==> src/rtl/imem_loader_if.sv <==
// Bundle of byte-stream handshake, instruction-memory write port and status
// signals for imem_loader. The slave modport is the loader's view.
interface imem_loader_if;
    logic        start;
    logic [15:0] base_addr;
    logic        byte_valid;
    logic [7:0]  byte_data;
    logic        byte_ready;
    logic [15:0] mem_addr;
    logic [15:0] mem_data;
    logic        mem_wren;
    logic        cpu_hold;
    logic        busy;
    logic        done;
    logic        error;
    logic [15:0] loaded_count;

    modport master (
        output start, base_addr, byte_valid, byte_data,
        input  byte_ready, mem_addr, mem_data, mem_wren, cpu_hold,
               busy, done, error, loaded_count
    );

    modport slave (
        input  start, base_addr, byte_valid, byte_data,
        output byte_ready, mem_addr, mem_data, mem_wren, cpu_hold,
               busy, done, error, loaded_count
    );
endinterface

==> src/rtl/imem_loader.sv <==
// Loads a length-prefixed big-endian byte image into instruction memory while holding the CPU.
// Define LOADER_CHECKSUM_EN to require a trailing checksum byte (8-bit sum of all bytes == 0).
module imem_loader (
    input  logic         clk,
    input  logic         rst,
    imem_loader_if.slave bus_io
);

    typedef enum logic [3:0] {
        S_IDLE   = 4'd0,
        S_CNT_HI = 4'd1,
        S_CNT_LO = 4'd2,
        S_DAT_HI = 4'd3,
        S_DAT_LO = 4'd4,
        S_WRITE  = 4'd5,
`ifdef LOADER_CHECKSUM_EN
        S_CHK    = 4'd6,
`endif
        S_DONE   = 4'd7,
        S_ERROR  = 4'd8
    } state_e;

`ifdef LOADER_CHECKSUM_EN
    localparam state_e END_S = S_CHK;
`else
    localparam state_e END_S = S_DONE;
`endif

    state_e      state_q, state_d;
    logic [15:0] base_q, base_d;
    logic [15:0] count_q, count_d;
    logic [15:0] idx_q, idx_d;
    logic [15:0] loaded_q, loaded_d;
    logic [7:0]  hi_q, hi_d;
    logic [15:0] addr_q, addr_d;
    logic [15:0] data_q, data_d;
    logic        ready_q, wren_q, hold_q, busy_q, done_q;
    logic        accept_s;
    logic [15:0] idx_inc_s;
`ifdef LOADER_CHECKSUM_EN
    logic [7:0]  sum_q, sum_d;
    logic        error_q;
`endif

    function automatic logic takes_byte(input state_e s);
        case (s)
            S_CNT_HI, S_CNT_LO, S_DAT_HI, S_DAT_LO: return 1'b1;
`ifdef LOADER_CHECKSUM_EN
            S_CHK:                                  return 1'b1;
`endif
            default:                                return 1'b0;
        endcase
    endfunction

    // Next-state and datapath update; a byte moves only when valid meets a ready state
    always_comb begin
        state_d   = state_q;
        base_d    = base_q;
        count_d   = count_q;
        idx_d     = idx_q;
        loaded_d  = loaded_q;
        hi_d      = hi_q;
        addr_d    = addr_q;
        data_d    = data_q;
        accept_s  = bus_io.byte_valid & ready_q;
        idx_inc_s = idx_q + 16'd1;
`ifdef LOADER_CHECKSUM_EN
        if (accept_s) begin
            sum_d = sum_q + bus_io.byte_data;
        end else begin
            sum_d = sum_q;
        end
`endif
        case (state_q)
            S_IDLE, S_DONE, S_ERROR: begin
                if (bus_io.start) begin
                    state_d  = S_CNT_HI;
                    base_d   = bus_io.base_addr;
                    idx_d    = 16'd0;
                    loaded_d = 16'd0;
`ifdef LOADER_CHECKSUM_EN
                    sum_d    = 8'd0;
`endif
                end else begin
                    state_d = state_q;
                end
            end
            S_CNT_HI: begin
                if (accept_s) begin
                    count_d[15:8] = bus_io.byte_data;
                    state_d       = S_CNT_LO;
                end else begin
                    state_d = state_q;
                end
            end
            S_CNT_LO: begin
                if (accept_s) begin
                    count_d[7:0] = bus_io.byte_data;
                    if ({count_q[15:8], bus_io.byte_data} == 16'h0000) begin
                        state_d = END_S;
                    end else begin
                        state_d = S_DAT_HI;
                    end
                end else begin
                    state_d = state_q;
                end
            end
            S_DAT_HI: begin
                if (accept_s) begin
                    hi_d    = bus_io.byte_data;
                    state_d = S_DAT_LO;
                end else begin
                    state_d = state_q;
                end
            end
            S_DAT_LO: begin
                if (accept_s) begin
                    data_d  = {hi_q, bus_io.byte_data};
                    addr_d  = base_q + idx_q;
                    state_d = S_WRITE;
                end else begin
                    state_d = state_q;
                end
            end
            S_WRITE: begin
                idx_d    = idx_inc_s;
                loaded_d = loaded_q + 16'd1;
                if (idx_inc_s == count_q) begin
                    state_d = END_S;
                end else begin
                    state_d = S_DAT_HI;
                end
            end
`ifdef LOADER_CHECKSUM_EN
            S_CHK: begin
                if (accept_s) begin
                    if (sum_d == 8'h00) begin
                        state_d = S_DONE;
                    end else begin
                        state_d = S_ERROR;
                    end
                end else begin
                    state_d = state_q;
                end
            end
`endif
            default: state_d = S_IDLE;
        endcase
    end

    // State and datapath registers
    always_ff @(posedge clk or posedge rst) begin
        if (rst) begin
            state_q  <= S_IDLE;
            base_q   <= 16'd0;
            count_q  <= 16'd0;
            idx_q    <= 16'd0;
            loaded_q <= 16'd0;
            hi_q     <= 8'd0;
            addr_q   <= 16'd0;
            data_q   <= 16'd0;
`ifdef LOADER_CHECKSUM_EN
            sum_q    <= 8'd0;
`endif
        end else begin
            state_q  <= state_d;
            base_q   <= base_d;
            count_q  <= count_d;
            idx_q    <= idx_d;
            loaded_q <= loaded_d;
            hi_q     <= hi_d;
            addr_q   <= addr_d;
            data_q   <= data_d;
`ifdef LOADER_CHECKSUM_EN
            sum_q    <= sum_d;
`endif
        end
    end

    // Status flags registered from the next state, so each tracks state_q exactly
    always_ff @(posedge clk or posedge rst) begin
        if (rst) begin
            ready_q <= 1'b0;
            wren_q  <= 1'b0;
            hold_q  <= 1'b0;
            busy_q  <= 1'b0;
            done_q  <= 1'b0;
`ifdef LOADER_CHECKSUM_EN
            error_q <= 1'b0;
`endif
        end else begin
            ready_q <= takes_byte(state_d);
            wren_q  <= (state_d == S_WRITE);
            hold_q  <= (state_d != S_IDLE) && (state_d != S_DONE);
            busy_q  <= (state_d != S_IDLE) && (state_d != S_DONE) && (state_d != S_ERROR);
            done_q  <= (state_d == S_DONE);
`ifdef LOADER_CHECKSUM_EN
            error_q <= (state_d == S_ERROR);
`endif
        end
    end

    assign bus_io.byte_ready   = ready_q;
    assign bus_io.mem_addr     = addr_q;
    assign bus_io.mem_data     = data_q;
    assign bus_io.mem_wren     = wren_q;
    assign bus_io.cpu_hold     = hold_q;
    assign bus_io.busy         = busy_q;
    assign bus_io.done         = done_q;
    assign bus_io.loaded_count = loaded_q;
`ifdef LOADER_CHECKSUM_EN
    assign bus_io.error        = error_q;
`else
    assign bus_io.error        = 1'b0;
`endif

endmodule
==> src/flat_wrapper.sv <==
// flat-port wrapper written by rule: the top's interface ports become plain ports
module imem_loader_flat 
  (clk, rst, bus_io_start, bus_io_base_addr, bus_io_byte_valid, bus_io_byte_data, bus_io_byte_ready, bus_io_mem_addr, bus_io_mem_data, bus_io_mem_wren, bus_io_cpu_hold, bus_io_busy, bus_io_done, bus_io_error, bus_io_loaded_count);
  imem_loader_if bus_io_i ();
  input  logic clk;
  input  logic rst;
  input wire logic [$bits(bus_io_i.start)-1:0] bus_io_start;
  input wire logic [$bits(bus_io_i.base_addr)-1:0] bus_io_base_addr;
  input wire logic [$bits(bus_io_i.byte_valid)-1:0] bus_io_byte_valid;
  input wire logic [$bits(bus_io_i.byte_data)-1:0] bus_io_byte_data;
  output wire logic [$bits(bus_io_i.byte_ready)-1:0] bus_io_byte_ready;
  output wire logic [$bits(bus_io_i.mem_addr)-1:0] bus_io_mem_addr;
  output wire logic [$bits(bus_io_i.mem_data)-1:0] bus_io_mem_data;
  output wire logic [$bits(bus_io_i.mem_wren)-1:0] bus_io_mem_wren;
  output wire logic [$bits(bus_io_i.cpu_hold)-1:0] bus_io_cpu_hold;
  output wire logic [$bits(bus_io_i.busy)-1:0] bus_io_busy;
  output wire logic [$bits(bus_io_i.done)-1:0] bus_io_done;
  output wire logic [$bits(bus_io_i.error)-1:0] bus_io_error;
  output wire logic [$bits(bus_io_i.loaded_count)-1:0] bus_io_loaded_count;
  assign bus_io_i.start = bus_io_start;
  assign bus_io_i.base_addr = bus_io_base_addr;
  assign bus_io_i.byte_valid = bus_io_byte_valid;
  assign bus_io_i.byte_data = bus_io_byte_data;
  assign bus_io_byte_ready = bus_io_i.byte_ready;
  assign bus_io_mem_addr = bus_io_i.mem_addr;
  assign bus_io_mem_data = bus_io_i.mem_data;
  assign bus_io_mem_wren = bus_io_i.mem_wren;
  assign bus_io_cpu_hold = bus_io_i.cpu_hold;
  assign bus_io_busy = bus_io_i.busy;
  assign bus_io_done = bus_io_i.done;
  assign bus_io_error = bus_io_i.error;
  assign bus_io_loaded_count = bus_io_i.loaded_count;
  imem_loader u_core (.clk(clk), .rst(rst), .bus_io(bus_io_i));
endmodule
==> config.mk <==
export PLATFORM = ihp-sg13g2
export DESIGN_NAME = imem_loader_flat
export DESIGN_NICKNAME = d
export VERILOG_FILES = /design/src/rtl/imem_loader_if.sv /design/src/rtl/imem_loader.sv /design/src/flat_wrapper.sv
export SDC_FILE = /design/constraint.sdc
export NUM_CORES = 1
export LEC_CHECK = 0
export BUFFER_PORTS_ARGS = -buffer_cell sg13g2_buf_2
export CORE_MARGIN = 20
export CORE_UTILIZATION = 40
export DETAILED_ROUTE_END_ITERATION = 10
export PLACE_DENSITY_LB_ADDON = 0.15
export SLEW_MARGIN = 40
export SYNTH_ARGS = -nofsm -noshare
export SYNTH_HDL_FRONTEND = slang
export SYNTH_SLANG_ARGS = --single-unit
==> constraint.sdc <==
create_clock -name clk -period 3.8 [get_ports clk]
set_clock_uncertainty 0.15 [all_clocks]
set_input_delay 0.19 -clock clk [delete_from_list [all_inputs] [get_ports clk]]
set_output_delay 0.19 -clock clk [all_outputs]
set_load 0.005 [all_outputs]
==> ihp-sg13g2_excerpts/config.mk <==
# Some lines of ihp-sg13g2/config.mk
# The design's config.mk overrides what is set with ?=.
export DONT_USE_CELLS += \
sg13g2_lgcp_1 \
sg13g2_sighold \
sg13g2_slgcp_1 \
sg13g2_dfrbp_2
export CORE_MARGIN ?= 17.5
export PLACE_DENSITY ?= 0.65
export MIN_ROUTING_LAYER    ?= Metal2
export MAX_ROUTING_LAYER    ?= Metal5
==> ihp-sg13g2_excerpts/tech.lef <==
# Some lines of ihp-sg13g2/lef/sg13g2_tech.lef
LAYER Metal1
  TYPE ROUTING ;
  DIRECTION HORIZONTAL ;
  PITCH 0.42 ;
  WIDTH 0.16 ;
END Metal1
LAYER Metal2
  TYPE ROUTING ;
  DIRECTION VERTICAL ;
  PITCH 0.48 ;
  WIDTH 0.20 ;
END Metal2
LAYER Metal3
  TYPE ROUTING ;
  DIRECTION HORIZONTAL ;
  PITCH 0.42 ;
  WIDTH 0.20 ;
END Metal3
LAYER Metal4
  TYPE ROUTING ;
  DIRECTION VERTICAL ;
  PITCH 0.48 ;
  WIDTH 0.20 ;
END Metal4
LAYER Metal5
  TYPE ROUTING ;
  DIRECTION HORIZONTAL ;
  PITCH 0.42 ;
  WIDTH 0.20 ;
END Metal5
# Some lines of ihp-sg13g2/lef/sg13g2_stdcell.lef
SITE CoreSite
  CLASS CORE ;
  SIZE 0.48 BY 3.78 ;
END CoreSite
==> ihp-sg13g2_excerpts/setRC.tcl <==
# Some lines of ihp-sg13g2/setRC.tcl
# Resistance in kohm and capacitance in pF, per um of wire. Final timing uses extracted values instead.
set_layer_rc -layer Metal2 -resistance 2.53519E-03 -capacitance 1.69121E-04
set_layer_rc -layer Metal3 -resistance 1.54329E-03 -capacitance 1.82832E-04
set_layer_rc -layer Metal4 -resistance 6.31424E-04 -capacitance 1.66454E-04
set_layer_rc -layer Metal5 -resistance 6.84051E-04 -capacitance 8.57431E-05
set_wire_rc -signal -resistance 2.07259E-03 -capacitance 1.73072E-04
set_wire_rc -clock -resistance 2.48603E-03 -capacitance 1.44812E-04
==> ihp-sg13g2_excerpts/cells.lib <==
/* Excerpt of the cell library that the flow read, with its values unchanged. Cells: for some kinds
   of gate, the type with the most total area after synthesis (run 1). Some cells of the worst setup
   path after synthesis (run 1) are included. Some of that path's arcs have their delay table, with
   only the index points near the path's slews and loads. Of an arc's conditions, only those that
   set its delay on the path are kept. Further tables are examples, with their first few index
   points only. Everything else is left out. */
/* ihp-sg13g2/lib/sg13g2_stdcell_typ_1p20V_25C.lib */
library (sg13g2_stdcell_typ_1p20V_25C) {
  delay_model : table_lookup;
  capacitive_load_unit (1,pf);
  leakage_power_unit : "1pW";
  time_unit : "1ns";
  voltage_unit : "1V";
  nom_temperature : 25;
  nom_voltage : 1.2;
  operating_conditions (sg13g2_stdcell_typ_1p20V_25C) {
    process : 1;
    temperature : 25;
    voltage : 1.2;
  }
  power_lut_template (POWER_7x7ds1) {
    variable_1 : input_transition_time;
    variable_2 : total_output_net_capacitance;
  }
  lu_table_template (TIMING_DELAY_7x7ds1) {
    variable_1 : input_net_transition;
    variable_2 : total_output_net_capacitance;
  }
  power_lut_template (passive_POWER_7x1ds1) {
    variable_1 : input_transition_time;
  }
  cell (sg13g2_a22oi_1) {
    area : 10.8486;
    pin (Y) {
      direction : "output";
      function : "!((A1*A2)+(B1*B2))";
      timing () {
        related_pin : "A2";
        timing_sense : negative_unate;
        timing_type : combinational;
        when : "(A1 * B1)";
        cell_fall (TIMING_DELAY_7x7ds1) {
          index_1 ("0.0186, 0.0966");
          index_2 ("0.001, 0.0234, 0.039");
          values ( \
            "0.0483823, 0.143352, 0.207556", \
            "0.0785711, 0.180684, 0.24529" \
          );
        }
      }
    }
    pin (A1) {
      direction : "input";
      capacitance : 0.00310361;
      rise_capacitance : 0.00308057;
      fall_capacitance : 0.00312665;
    }
    pin (A2) {
      direction : "input";
      capacitance : 0.00309569;
      rise_capacitance : 0.00314706;
      fall_capacitance : 0.00304433;
    }
    pin (B1) {
      direction : "input";
      capacitance : 0.00303787;
      rise_capacitance : 0.00317505;
      fall_capacitance : 0.0029007;
    }
    pin (B2) {
      direction : "input";
      capacitance : 0.00301539;
      rise_capacitance : 0.00307879;
      fall_capacitance : 0.002952;
    }
  }
  cell (sg13g2_buf_16) {
    area : 45.36;
    pin (X) {
      direction : "output";
      function : "A";
      timing () {
        related_pin : "A";
        timing_sense : positive_unate;
        timing_type : combinational;
        cell_rise (TIMING_DELAY_7x7ds1) {
          index_1 ("0.0186, 0.0966");
          index_2 ("0.001, 0.3744, 0.624");
          values ( \
            "0.0559696, 0.129942, 0.174003", \
            "0.09361, 0.168776, 0.212744" \
          );
        }
      }
    }
    pin (A) {
      direction : "input";
      capacitance : 0.0170499;
      rise_capacitance : 0.0173358;
      fall_capacitance : 0.016764;
    }
  }
  cell (sg13g2_dfrbpq_1) {
    area : 48.9888;
    cell_leakage_power : 510.516;
    pin (Q) {
      direction : "output";
      function : "IQ";
    }
    pin (CLK) {
      direction : "input";
      capacitance : 0.00276968;
      rise_capacitance : 0.00296935;
      fall_capacitance : 0.00253673;
      internal_power () {
        rise_power (passive_POWER_7x1ds1) {
          index_1 ("0.0186, 0.0966, 0.174");
          values ( \
            "0.0110468, 0.0106605, 0.0106869" \
          );
        }
      }
    }
    pin (D) {
      direction : "input";
      capacitance : 0.00141962;
      rise_capacitance : 0.00140953;
      fall_capacitance : 0.00142972;
    }
    pin (RESET_B) {
      direction : "input";
      capacitance : 0.00508666;
      rise_capacitance : 0.00509659;
      fall_capacitance : 0.00507838;
    }
    ff (IQ,IQN) {
      clear : "RESET_B'";
      clocked_on : "CLK";
      next_state : "D";
    }
  }
  cell (sg13g2_mux2_1) {
    area : 18.144;
    cell_leakage_power : 246.339;
    pin (X) {
      direction : "output";
      function : "(!S*A0)+(S*A1)";
      timing () {
        related_pin : "S";
        timing_sense : negative_unate;
        timing_type : combinational;
        when : "(A0 * !A1)";
        cell_fall (TIMING_DELAY_7x7ds1) {
          index_1 ("0.0186, 0.0966");
          index_2 ("0.001, 0.0234");
          values ( \
            "0.138607, 0.204684", \
            "0.171992, 0.237997" \
          );
        }
      }
      internal_power () {
        related_pin : "S";
        rise_power (POWER_7x7ds1) {
          index_1 ("0.0186, 0.0966");
          index_2 ("0.001, 0.0234, 0.039");
          values ( \
            "0.00907677, 0.00945737, 0.00948487", \
            "0.00898543, 0.00934673, 0.00940513" \
          );
        }
      }
    }
    pin (A0) {
      direction : "input";
      capacitance : 0.00278055;
      rise_capacitance : 0.00282301;
      fall_capacitance : 0.00273808;
    }
    pin (A1) {
      direction : "input";
      capacitance : 0.00288461;
      rise_capacitance : 0.0029269;
      fall_capacitance : 0.00284232;
    }
    pin (S) {
      direction : "input";
      capacitance : 0.00505031;
      rise_capacitance : 0.00509659;
      fall_capacitance : 0.00500403;
    }
  }
  cell (sg13g2_nand2_2) {
    area : 10.8864;
    pin (Y) {
      direction : "output";
      function : "!(A*B)";
      timing () {
        related_pin : "B";
        timing_sense : negative_unate;
        timing_type : combinational;
        cell_fall (TIMING_DELAY_7x7ds1) {
          index_1 ("0.0186, 0.0966");
          index_2 ("0.001, 0.0468");
          values ( \
            "0.0335398, 0.133185", \
            "0.0573555, 0.170153" \
          );
        }
      }
    }
    pin (A) {
      direction : "input";
      capacitance : 0.00559162;
      rise_capacitance : 0.00568422;
      fall_capacitance : 0.00549903;
    }
    pin (B) {
      direction : "input";
      capacitance : 0.00571313;
      rise_capacitance : 0.00595231;
      fall_capacitance : 0.00547395;
    }
  }
  cell (sg13g2_nor2b_2) {
    area : 12.7008;
    pin (Y) {
      direction : "output";
      function : "!(A+!B_N)";
      timing () {
        related_pin : "B_N";
        timing_sense : positive_unate;
        timing_type : combinational;
        cell_rise (TIMING_DELAY_7x7ds1) {
          index_1 ("0.0966, 0.174");
          index_2 ("0.001, 0.0468");
          values ( \
            "0.116584, 0.252127", \
            "0.14183, 0.278166" \
          );
        }
      }
    }
    pin (A) {
      direction : "input";
      capacitance : 0.00567165;
      rise_capacitance : 0.00582798;
      fall_capacitance : 0.00551533;
    }
    pin (B_N) {
      direction : "input";
      capacitance : 0.00268047;
      rise_capacitance : 0.00272502;
      fall_capacitance : 0.00263592;
    }
  }
  cell (sg13g2_o21ai_1) {
    area : 9.072;
    cell_leakage_power : 126.64;
    pin (Y) {
      direction : "output";
      function : "!((A1+A2)*B1)";
    }
    pin (A1) {
      direction : "input";
      capacitance : 0.00337155;
      rise_capacitance : 0.00346418;
      fall_capacitance : 0.00327892;
    }
    pin (A2) {
      direction : "input";
      capacitance : 0.0033406;
      rise_capacitance : 0.00352754;
      fall_capacitance : 0.00315366;
    }
    pin (B1) {
      direction : "input";
      capacitance : 0.00320963;
      rise_capacitance : 0.00329962;
      fall_capacitance : 0.00311964;
    }
  }
  cell (sg13g2_xnor2_1) {
    area : 14.5152;
    cell_leakage_power : 194.767;
    pin (Y) {
      direction : "output";
      function : "!(A^B)";
    }
    pin (A) {
      direction : "input";
      capacitance : 0.00562179;
      rise_capacitance : 0.00565498;
      fall_capacitance : 0.0055886;
    }
    pin (B) {
      direction : "input";
      capacitance : 0.00508831;
      rise_capacitance : 0.00510961;
      fall_capacitance : 0.00506701;
    }
  }
  cell (sg13g2_xor2_1) {
    area : 14.5152;
    pin (X) {
      direction : "output";
      function : "(A^B)";
      timing () {
        related_pin : "B";
        timing_sense : positive_unate;
        timing_type : combinational;
        when : "!A";
        cell_rise (TIMING_DELAY_7x7ds1) {
          index_1 ("0.0186, 0.0966, 0.174");
          index_2 ("0.001, 0.0234");
          values ( \
            "0.0748588, 0.203347", \
            "0.106176, 0.236836", \
            "0.127468, 0.258204" \
          );
        }
      }
    }
    pin (A) {
      direction : "input";
      capacitance : 0.00574527;
      rise_capacitance : 0.00581365;
      fall_capacitance : 0.00567688;
    }
    pin (B) {
      direction : "input";
      capacitance : 0.00513561;
      rise_capacitance : 0.00521677;
      fall_capacitance : 0.00505445;
    }
  }
}
# == Cells and area after synthesis (run 1), for the excerpt's cell types ==
# synth_cell_usage
lib_cell,n,area_um2
dfrbpq_1,113,5535.7
mux2_1,65,1179.4
o21ai_1,78,707.6
xnor2_1,33,479.0
xor2_1,14,203.2
a22oi_1,14,151.9
buf_16,1,45.4
nor2b_2,1,12.7
nand2_2,1,10.9
other types (25),312,2817.8
total,632,11143.5

# == Slew, load and delay along the worst setup path after synthesis (run 1) ==
# OpenSTA, ideal clock, no wires.
# synth_launch
path_type,reg-to-reg
launch_clk_at_ns,0.0000
# synth_path_arcs
lib_cell,arc,edges,in_slew_ns,output_load_pF,cell_delay_ns
dfrbpq_1,CLK -> Q,rise -> rise,0.0000,0.0173,0.1948
buf_16,A -> X,rise -> rise,0.0798,0.0336,0.0921
and4_1,D -> X,rise -> rise,0.0251,0.0087,0.1705
buf_8,A -> X,rise -> rise,0.0606,0.0202,0.0838
nand2_2,B -> Y,rise -> fall,0.0256,0.0184,0.0738
nor4_2,C -> Y,fall -> rise,0.0673,0.0110,0.1666
nor2b_2,B_N -> Y,rise -> rise,0.1561,0.0087,0.1589
and2_2,B -> X,rise -> rise,0.0706,0.0087,0.1220
buf_8,A -> X,rise -> rise,0.0376,0.0174,0.0715
xor2_1,B -> X,rise -> rise,0.0231,0.0028,0.0873
a21o_1,A2 -> X,rise -> rise,0.0526,0.0032,0.1059
a22oi_1,A2 -> Y,rise -> fall,0.0300,0.0033,0.0626
o21ai_1,A1 -> Y,fall -> rise,0.0567,0.0039,0.1010
buf_4,A -> X,rise -> rise,0.0780,0.0193,0.1177
mux2_1,S -> X,rise -> fall,0.0387,0.0014,0.1485
# synth_path_end
t_arrival_ns,1.7570
required_ns,3.5280
path_slack_ns,1.7710

==> reports/results.ini, run 1 <==
[cells_and_area]
fin_util_pct=50.5
areaGrowthSynthToFinish_pct=22.7
drive_gt1_share_pct=16.7
nets=817
final_cell_mix=dfrbpq_1 (113), buf_2 (81), o21ai_1 (78)
final_common_cell=dfrbpq_1
diodes=0

[critical_path]
slowest_delay_ps=280
crit_cells=10
cp.required_ps=3900
worst-setup-path-type=flip-flop to flip-flop
reg2reg_depth=10
ff2ff_setup_slack_ps=1490
endpoint_kind=flip-flop
path_max_fanout=6
rr_endpoint=u_core.bus_io.busy
cp.arrival_ps=2410
crit_chain=and4_1 -> nand2_2 -> nor4_2 -> and2_1 -> xor2_1 -> a21o_1 -> a21oi_1 -> or4_1 -> o21ai_1 -> mux2_1
worstReg2RegStart=u_core.idx_q[3]
slowest_stage=o21ai_1
critical_path.n_buffers_inverters=0
crit_path_start=u_core.idx_q[3]
startpoint_type=flip-flop
cp_top_family=simple AND/OR/NAND/NOR gates

[clocking]
root_buffer=buf_8
cts_tree=built
cts_resized=0
post-cts-setup-buffers=0
clk_latency_ps=370
cts-htree-levels=5
cts.sinks=113
cts.clk_slew.worst_paths_ps=20
cts_buffer_depth=3
cts_buffers=49

[die]
core.rowCount=43
die-area_um2=42800
die_y_um=207
taps=0
fp.dieW_um=207
io_pins=82
start_util_pct=41.2
core-area_um2=27100

[detailed_routing]
drt_iter0_drc=191
ant_nets=0
via_per_inst=6.07
drc=0
finalWirelength_um=20800
vias=4868
first_pass_iters=4
wl_per_cell_um=25.9

[sta]
drv_fanout=1
whs_ps=14.3
worst_slew_pin_slew_ps=965
fin_setup_tns_ps=0
final_max_slew_viol_count=0
hold_viol=0
setup_viol=0
finalCritPeriodShare_pct=60.8
fmax_mhz=433
rsz0062_at_grt=no
relSlewSlack_pct=61.5
min_period_ps=2310

[placed_design]
gp_congestion=0.517
place.detailed.hpwl_um=15500
numPortBuffers=80

[synth]
synth_flop_cell=dfrbpq_1
seq_area_frac_synth_pct=49.7
synth_warnings=1
synth_fp_nets=660
synthCells=632
synthesis.area_um2=11100
synth_seq_cells=113
yosysUniqueCellTypes=34
syn_avg_cell_area_um2=17.6

[power_and_ir_drop]
leakagePower_nw=936
power.density_nw_per_um2=377
vdd_drop_max_uv=15400

[min_path]
hold_class=input port to async pin

[global_routing]
grt_pass1_vias=5068
grt_usage_pct=6.68
gr-total-overflow=0
grt_pass1_wl_um=32700
grt_start_max_net_pins=17
antenna_found_initial=0

[outcome]
violations=max-fanout violations
status=finished with violations

[run]
maxCapViolCount=0

-- final cells by class --
type	instances	area (µm²)
Fill cell	1536	13400
Clock inverter	15	81.6
Multi-Input combinational cell	442	4890
Sequential cell	113	5540
Clock buffer	49	1500
Timing Repair Buffer	161	1540
Inverter	21	114
Tie cell	1	7.26
-- worst max-delay path by stage --
stage	end	slack, ps
3_3_place_gp	u_core.bus_io.byte_ready	1560
3_5_place_dp	u_core.bus_io.busy	1480
6_report	u_core.bus_io.busy	1490
4_1_cts	u_core.bus_io.busy	1480
2_1_floorplan	u_core.base_q[0]	1310
5_1_grt	u_core.bus_io.busy	1340
-- worst reg2reg max path: cells and delay by family (launching register included) --
family / cells / stage delay [ps]
AOI/OAI and AO/OA: 3 / 460
and+or+nand+nor: 5 / 1000
xor gates and xnor gates: 1 / 120
DFF: 1 / 230
muxes: 1 / 240
-- cell usage after synthesis, drive strengths merged, types with 14 or more instances --
cell	count	area, µm²
buf	55	599
xor2	14	203
xnor2	33	479
nand2	57	417
and2	20	183
nor2	33	240
inv	21	114
a21oi	18	163
nor3	17	154
o21ai	78	708
mux2	65	1180
a22oi	14	152
nand3	27	245
dfrbpq	113	5540
-- per-stage QoR --
step	worst slack (ps)	std cells	total power, mW	cell area (µm²)
3_5_place_dp	1480	713	3.43	11700
6_report	1490	802	5.16	13700
3_3_place_gp	1560	713	3.40	11700
2_1_floorplan	1310	632	3.10	11100
4_1_cts	1480	802	5.20	13700
5_1_grt	1340	802	5.41	13700
-- report_power, final --
group / switching, mW / total [mW] / internal (mW)
Clock: 0.486 / 1.74 / 1.26
Combinational: 0.442 / 0.999 / 0.557
Sequential: 0.217 / 2.41 / 2.20
-- flip-flops by register name, indices dropped and copies added (netlist names) --
signal and count:
u_core.bus_io.loaded_count 16, u_core.bus_io.cpu_hold 1, u_core.idx_q 16, u_core.bus_io.byte_ready 1
u_core.base_q 16, u_core.bus_io.mem_wren 1, u_core.state_q 4, u_core.bus_io.done 1
u_core.bus_io.mem_addr 16, u_core.count_q 16, u_core.bus_io.busy 1, u_core.hi_q 8
u_core.bus_io.mem_data 16
-- cell families (layout without fill, tap and decap cells) --
logic type	after synthesis	in the layout	share of synthesized area (%)
mux	65	65	10.6
xor+xnor	47	47	6.12
flops	113	113	49.7
compound gates	127	127	11.2
buf+inv	76	246	6.40
simple gates	203	203	16.0
other cells	1	1	0.0651
-- repair_timing --
action                     CTS  global route
hold endpoints to repair    51             0
setup endpoints to repair    0             0
hold buffers                25             0
-- routing by layer --
metal	global-route usage (%)	up-vias	wire (µm)
Metal4	0.115	0	507
Metal1	-	2594	-
Metal2	15.7	2201	10500
Metal5	0	-	0
Metal3	11.4	73	9740
Note: power is estimated with default switching activity, not from simulation.
==> run 2, diff against run 1 <==
==> constraint.sdc (replaced) <==
create_clock -name clk -period 1.9 [get_ports clk]
set_clock_uncertainty 0.15 [all_clocks]
set_input_delay 0.095 -clock clk [delete_from_list [all_inputs] [get_ports clk]]
set_output_delay 0.095 -clock clk [all_outputs]
set_load 0.005 [all_outputs]
==> run 2 against run 1 <==
Compared with the run above: the run ends with max-fanout violations, negative setup slack unresolved; via count is 4.5% higher; first-iteration DRC count increased by 23%; highest routed layer unchanged; non-clock buffer count increased by 62; cell count is 7.7% higher; largest power group unchanged; clock-buffer cell count unchanged; maximum frequency rose by 16%; final area grew 4.0%.
==> reports/results.ini, run 2 (same netlist as run 1, synthesis figures left out) <==
[die]
core-area_um2=27100  ; unchanged
io_pins=82  ; unchanged
taps=0  ; unchanged
start_util_pct=41.2  ; unchanged
die_y_um=207  ; unchanged
core.rowCount=43  ; unchanged
die-area_um2=42800  ; unchanged
fp.dieW_um=207  ; unchanged

[placed_design]
place.detailed.hpwl_um=16000  ; was 15500 µm
dp_worst_setup_slack_ps=-89.5  ; was 1480 ps
gp_congestion=0.505  ; was 0.517
dp_cells=754  ; was 713
numPortBuffers=80  ; unchanged

[outcome]
violations=max-fanout violations, negative setup slack  ; was max-fanout violations
status=finished with violations  ; unchanged

[critical_path]
worst-setup-path-type=flip-flop to flip-flop  ; unchanged
crit_chain=and4_2 -> nand2_2 -> nor4_2 -> and2_2 -> xor2_1 -> a21o_1 -> a21oi_2 -> or4_1 -> o21ai_1 -> buf_2 -> mux2_1  ; was and4_1 -> nand2_2 -> nor4_2 -> and2_1 -> xor2_1 -> a21o_1 -> a21oi_1 -> or4_1 -> o21ai_1 -> mux2_1
slowest_stage=and4_2  ; was o21ai_1
slowest_delay_ps=210  ; was 280 ps
endpoint_kind=flip-flop  ; unchanged
path_max_fanout=5  ; was 6
ff2ff_setup_slack_ps=-90  ; was 1490 ps
startpoint_type=flip-flop  ; unchanged
reg2reg_depth=11  ; was 10
worstReg2RegStart=u_core.idx_q[2]  ; was u_core.idx_q[3]
rr_endpoint=u_core.bus_io.cpu_hold  ; was u_core.bus_io.busy
cp.required_ps=2000  ; was 3900 ps
cp.arrival_ps=2090  ; was 2410 ps

[sta]
fmax_mhz=503  ; was 433 MHz
layout_setup_ws_ps=-88.9  ; was 1490 ps
final_max_slew_viol_count=0  ; unchanged
worst_slew_pin_slew_ps=362  ; was 965 ps
setup_viol=4  ; was 0
hold_viol=0  ; unchanged
rsz0062_at_grt=yes  ; was no
finalCritPeriodShare_pct=105  ; was 60.8%
whs_ps=130  ; was 14.3 ps
relSlewSlack_pct=85.6  ; was 61.5%
drv_fanout=1  ; unchanged
min_period_ps=1990  ; was 2310 ps

[clocking]
cts_tree=built  ; unchanged
cts_buffers=49  ; unchanged
cts.clk_slew.worst_paths_ps=20  ; about the same
cts.sinks=113  ; unchanged
cts_buffer_depth=3  ; unchanged
clk_latency_ps=370  ; about the same
cts-htree-levels=5  ; unchanged
root_buffer=buf_8  ; unchanged

[min_path]
hold_class=input port to flip-flop  ; was input port to async pin
hold_path_end=u_core.base_q[8]
worstHoldStart=bus_io_base_addr[8]
worstHoldPathCells=3

[detailed_routing]
drc=0  ; unchanged
vias=5086  ; was 4868
drt_iter0_drc=235  ; was 191
wl_metal2_um=12200  ; was 10500 µm
wl_per_cell_um=25.3  ; was 25.9 µm
first_pass_iters=4  ; unchanged
ant_nets=0  ; unchanged
routed-wl-metal4_um=360  ; was 507 µm
via_per_inst=5.89  ; was 6.07
wl_metal3_um=9270  ; was 9740 µm
finalWirelength_um=21800  ; was 20800 µm

[cells_and_area]
nets=879  ; was 817
drive_gt1_share_pct=18.8  ; was 16.7%
areaGrowthSynthToFinish_pct=27.6  ; was 22.7%
final_common_cell=dfrbpq_1  ; unchanged
instances_no_fill=864  ; was 802
final_cell_mix=dfrbpq_1 (110), buf_1 (99), buf_2 (96)  ; was dfrbpq_1 (113), buf_2 (81), o21ai_1 (78)
diodes=0  ; unchanged

[run]
maxCapViolCount=0  ; unchanged

[power_and_ir_drop]
vdd_drop_max_uv=14200  ; was 15400 µV
power.density_nw_per_um2=734  ; was 377 nW/µm²
leakagePower_nw=906  ; was 936 nW
total_power_mw=10.4  ; was 5.16 mW

[global_routing]
grt_start_max_net_pins=17  ; unchanged
grt_usage_pct=7.00  ; was 6.68%
grt_pass1_wl_um=34200  ; was 32700 µm
gr-total-overflow=0  ; unchanged
antenna_found_initial=0  ; unchanged
grt_pass1_vias=5278  ; was 5068

[run 2: changes by cell type in the layout (fill, tap and decap cells not counted), moves of 3 or more]
cell	change
dfrbpq_2	+3
dfrbpq_1	-3
buf_2	+15
buf_1	+44
[run 2: layout make-up]
cell class | instances | area (µm²)
Timing Repair Buffer | 223 | 2050
Inverter | 21 | 116
Sequential cell | 113 | 5540
Clock inverter | 15 | 81.6
Multi-Input combinational cell | 442 | 4920
Tie cell | 1 | 7.26
Clock buffer | 49 | 1500
Fill cell | 1518 | 12900
[run 2: critical path, delay by kind of cell (launching register included)]
family,cells,cell delay [ps]
and+or+nand+nor,5,790
AOI/OAI and AO/OA,3,330
DFF,1,180
muxes,1,160
buffers and inverters,1,140
xor gates and xnor gates,1,120
[run 2: per-layer routing]
layer | up-vias | part of all wire (%) | track usage [%]
Metal5 | - | 0 | 0
Metal4 | 0 | 1.6 | 0.0315
Metal3 | 79 | 42 | 11.0
Metal2 | 2291 | 56 | 17.7
Metal1 | 2716 | - | -
[run 2: where the power goes]
group,total (mW),switching [mW],internal [mW]
Combinational,2.13,0.943,1.19
Sequential,4.81,0.416,4.40
Clock,3.49,0.975,2.51
[run 2: worst max-delay path by stage]
stage | from | to | slack, ps | cells past startpoint
after floorplan | u_core.idx_q[0] | u_core.bus_io.busy | -50 | 13
after global placement | u_core.idx_q[2] | u_core.bus_io.cpu_hold | -50 | 11
after detailed placement | u_core.idx_q[2] | u_core.bus_io.cpu_hold | -90 | 11
after CTS | u_core.idx_q[2] | u_core.bus_io.cpu_hold | -50 | 11
after global routing | u_core.idx_q[0] | u_core.bus_io.busy | -220 | 11
final | u_core.idx_q[2] | u_core.bus_io.cpu_hold | -90 | 11
[run 2: what timing repair did]
action                                 in CTS  in global routing
setup endpoints to repair                   6                 14
endpoints found under the hold margin      59                  0
gates cloned                                0                  0
pin swaps                                   3                  3
gates resized for setup                     7                  5
hold buffers                               27                  0
setup buffers                              11                  8
[run 2: stage by stage]
step	utilization [%]	cell area (µm²)	TNS (ps)
after floorplan	-	11100	-146
after global placement	44.4	12000	-157
after detailed placement	44.4	12000	-317
after CTS	52.2	14100	-155
after global routing	52.5	14200	-1370
final	52.5	14200	-292
==> run 3, diff against run 2 <==
--- a/config.mk
+++ b/config.mk
@@ -8,7 +8,9 @@
 export BUFFER_PORTS_ARGS = -buffer_cell sg13g2_buf_2
 export CORE_MARGIN = 20
 export CORE_UTILIZATION = 40
+export CTS_BUF_LIST = sg13g2_buf_16
 export DETAILED_ROUTE_END_ITERATION = 10
+export MAX_ROUTING_LAYER = Metal4
 export PLACE_DENSITY_LB_ADDON = 0.15
 export SLEW_MARGIN = 40
 export SYNTH_ARGS = -nofsm -noshare
==> run 3 against run 2 <==
Compared with the run above: the run still ends with max-fanout violations, negative setup slack unresolved; die area did not move; hold slack barely moved; largest power group is now clock; sequential share of layout area fell by 1.8 points; cell count fell by 0.23%; largest cell class unchanged; highest routed layer unchanged; sequential power barely moved.
==> reports/results.ini, run 3 (same netlist as run 1, synthesis figures left out) <==
[sta]
relSlewSlack_pct=85.6  ; about the same
whs_ps=130  ; about the same
drv_fanout=1  ; unchanged
worst_slew_pin_slew_ps=362  ; about the same
hold_viol=0  ; unchanged
finalCritPeriodShare_pct=105  ; about the same
min_period_ps=2000  ; was 1990 ps
setup_viol=4  ; unchanged
rsz0062_at_grt=yes  ; unchanged
layout_setup_ws_ps=-97.7  ; was -88.9 ps
fmax_mhz=501  ; was 503 MHz
final_max_slew_viol_count=0  ; unchanged

[detailed_routing]
wl_metal2_um=12300  ; was 12200 µm
ant_nets=0  ; unchanged
wl_metal3_um=9300  ; was 9270 µm
finalWirelength_um=21900  ; was 21800 µm
drt_iter0_drc=197  ; was 235
vias=5059  ; was 5086
via_per_inst=5.87  ; was 5.89
routed-wl-metal4_um=315  ; was 360 µm
wl_per_cell_um=25.4  ; was 25.3 µm
first_pass_iters=4  ; unchanged
drc=0  ; unchanged
highest_layer=Metal4  ; unchanged

[power_and_ir_drop]
total_power_mw=11.9  ; was 10.4 mW
power.density_nw_per_um2=797  ; was 734 nW/µm²
vdd_drop_max_uv=15400  ; was 14200 µV
leakagePower_nw=885  ; was 906 nW

[die]
start_util_pct=41.2  ; unchanged
core-area_um2=27100  ; unchanged
fp.dieW_um=207  ; unchanged
die-area_um2=42800  ; unchanged
die_y_um=207  ; unchanged
core.rowCount=43  ; unchanged
io_pins=82  ; unchanged
taps=0  ; unchanged

[clocking]
cts.clk_slew.worst_paths_ps=20  ; about the same
cts_buffers=49  ; unchanged
cts_tree=built  ; unchanged
cts.sinks=113  ; unchanged
clk_latency_ps=290  ; was 370 ps
cts-htree-levels=5  ; unchanged
cts_buffer_depth=3  ; unchanged
root_buffer=buf_16  ; was buf_8

[min_path]
hold_class=flip-flop to flip-flop  ; was input port to flip-flop
worstHoldPathCells=2  ; was 3

[critical_path]
slowest_stage=and4_2  ; unchanged
ff2ff_setup_slack_ps=-100  ; was -90 ps
cp.required_ps=1920  ; was 2000 ps
cp.arrival_ps=2010  ; was 2090 ps
reg2reg_depth=11  ; unchanged
slowest_delay_ps=210  ; about the same
path_max_fanout=5  ; unchanged
endpoint_kind=flip-flop  ; unchanged
critical_path.n_buffers_inverters=1  ; unchanged
worst-setup-path-type=flip-flop to flip-flop  ; unchanged
startpoint_type=flip-flop  ; unchanged
cp_top_family=simple AND/OR/NAND/NOR gates  ; unchanged
crit_chain=and4_2 -> nand2_2 -> nor4_2 -> and2_2 -> xor2_1 -> a21o_1 -> a21oi_2 -> or4_1 -> o21ai_1 -> buf_2 -> mux2_1  ; unchanged
crit_cells=11  ; unchanged

[cells_and_area]
diodes=0  ; unchanged
drive_gt1_share_pct=18.8  ; about the same
fin_util_pct=55.1  ; was 52.5%
nets=877  ; was 879
areaGrowthSynthToFinish_pct=33.8  ; was 27.6%
final_cell_mix=dfrbpq_1 (110), buf_1 (98), buf_2 (96)  ; was dfrbpq_1 (110), buf_1 (99), buf_2 (96)
final_common_cell=dfrbpq_1  ; unchanged

[global_routing]
antenna_found_initial=0  ; unchanged
grt_usage_pct=9.71  ; was 7.00%
grt_pass1_vias=5298  ; was 5278
grt_start_max_net_pins=17  ; unchanged
grt_pass1_wl_um=34400  ; was 34200 µm
gr-total-overflow=0  ; unchanged

[outcome]
violations=max-fanout violations, negative setup slack  ; unchanged
status=finished with violations  ; unchanged

[placed_design]
gp_congestion=0.624  ; was 0.505
place.detailed.hpwl_um=16000  ; unchanged
numPortBuffers=80  ; unchanged

[run]
maxCapViolCount=0  ; unchanged

## run 3: routing by layer
layer	GRT usage, %	up-vias
Metal1	-	2715
Metal2	17.6	2279
Metal3	11.0	65
Metal4	0.0735	0
Metal5	-	-
## run 3: cell type report
type / count / area [µm²]
clock buffer: 49 / 2220
clock inverter: 15 / 81.6
fill: 1461 / 12200
inverter: 21 / 116
multi-input combinational: 442 / 4920
sequential: 113 / 5540
tie: 1 / 7.26
timing repair buffer: 221 / 2030
## run 3: report_power, final
part	internal, mW	switching [mW]
Combinational	1.18	0.950
Sequential	4.40	0.419
Clock	3.75	1.19
## run 3: stage by stage
stage	std cells	setup TNS [ps]	worst slack (ps)	instance area [µm²]
2_1_floorplan	632	-146	-48.5	11100
3_3_place_gp	754	-157	-52.5	12000
3_5_place_dp	754	-317	-89.5	12000
4_1_cts	855	-169	-53.3	14800
5_1_grt	862	-1310	-216	14900
6_report	862	-325	-97.7	14900
## run 3: worst reg2reg max path, stage delays in order (launching register included)
cell	delay, ps
dfrbpq_2	180
and4_2	210
nand2_2	70
nor4_2	140
and2_2	170
xor2_1	110
a21o_1	130
a21oi_2	60
or4_1	200
o21ai_1	140
buf_2	140
mux2_1	160
## run 3: path summary, 6_finish.rpt
check                                                      to                       start
max in group asynchronous          u_core.bus_io.mem_data[13]                         rst
worst max-delay path                   u_core.bus_io.cpu_hold             u_core.idx_q[2]
worst min-delay path               u_core.bus_io.mem_addr[12]  u_core.bus_io.mem_addr[12]
min in group asynchronous       u_core.bus_io.loaded_count[3]                         rst
worst min register to register     u_core.bus_io.mem_addr[12]  u_core.bus_io.mem_addr[12]
worst max register to register         u_core.bus_io.cpu_hold             u_core.idx_q[2]
## run 3: what timing repair did
| action | in CTS | in global routing |
|---|---|---|
| endpoints found under the setup margin | 6 | 14 |
| pin swaps | 3 | 3 |
| setup buffers | 11 | 7 |
| endpoints found under the hold margin | 52 | 0 |
| cloned | 0 | 0 |
| hold buffers | 26 | 0 |
| resized for setup | 7 | 5 |
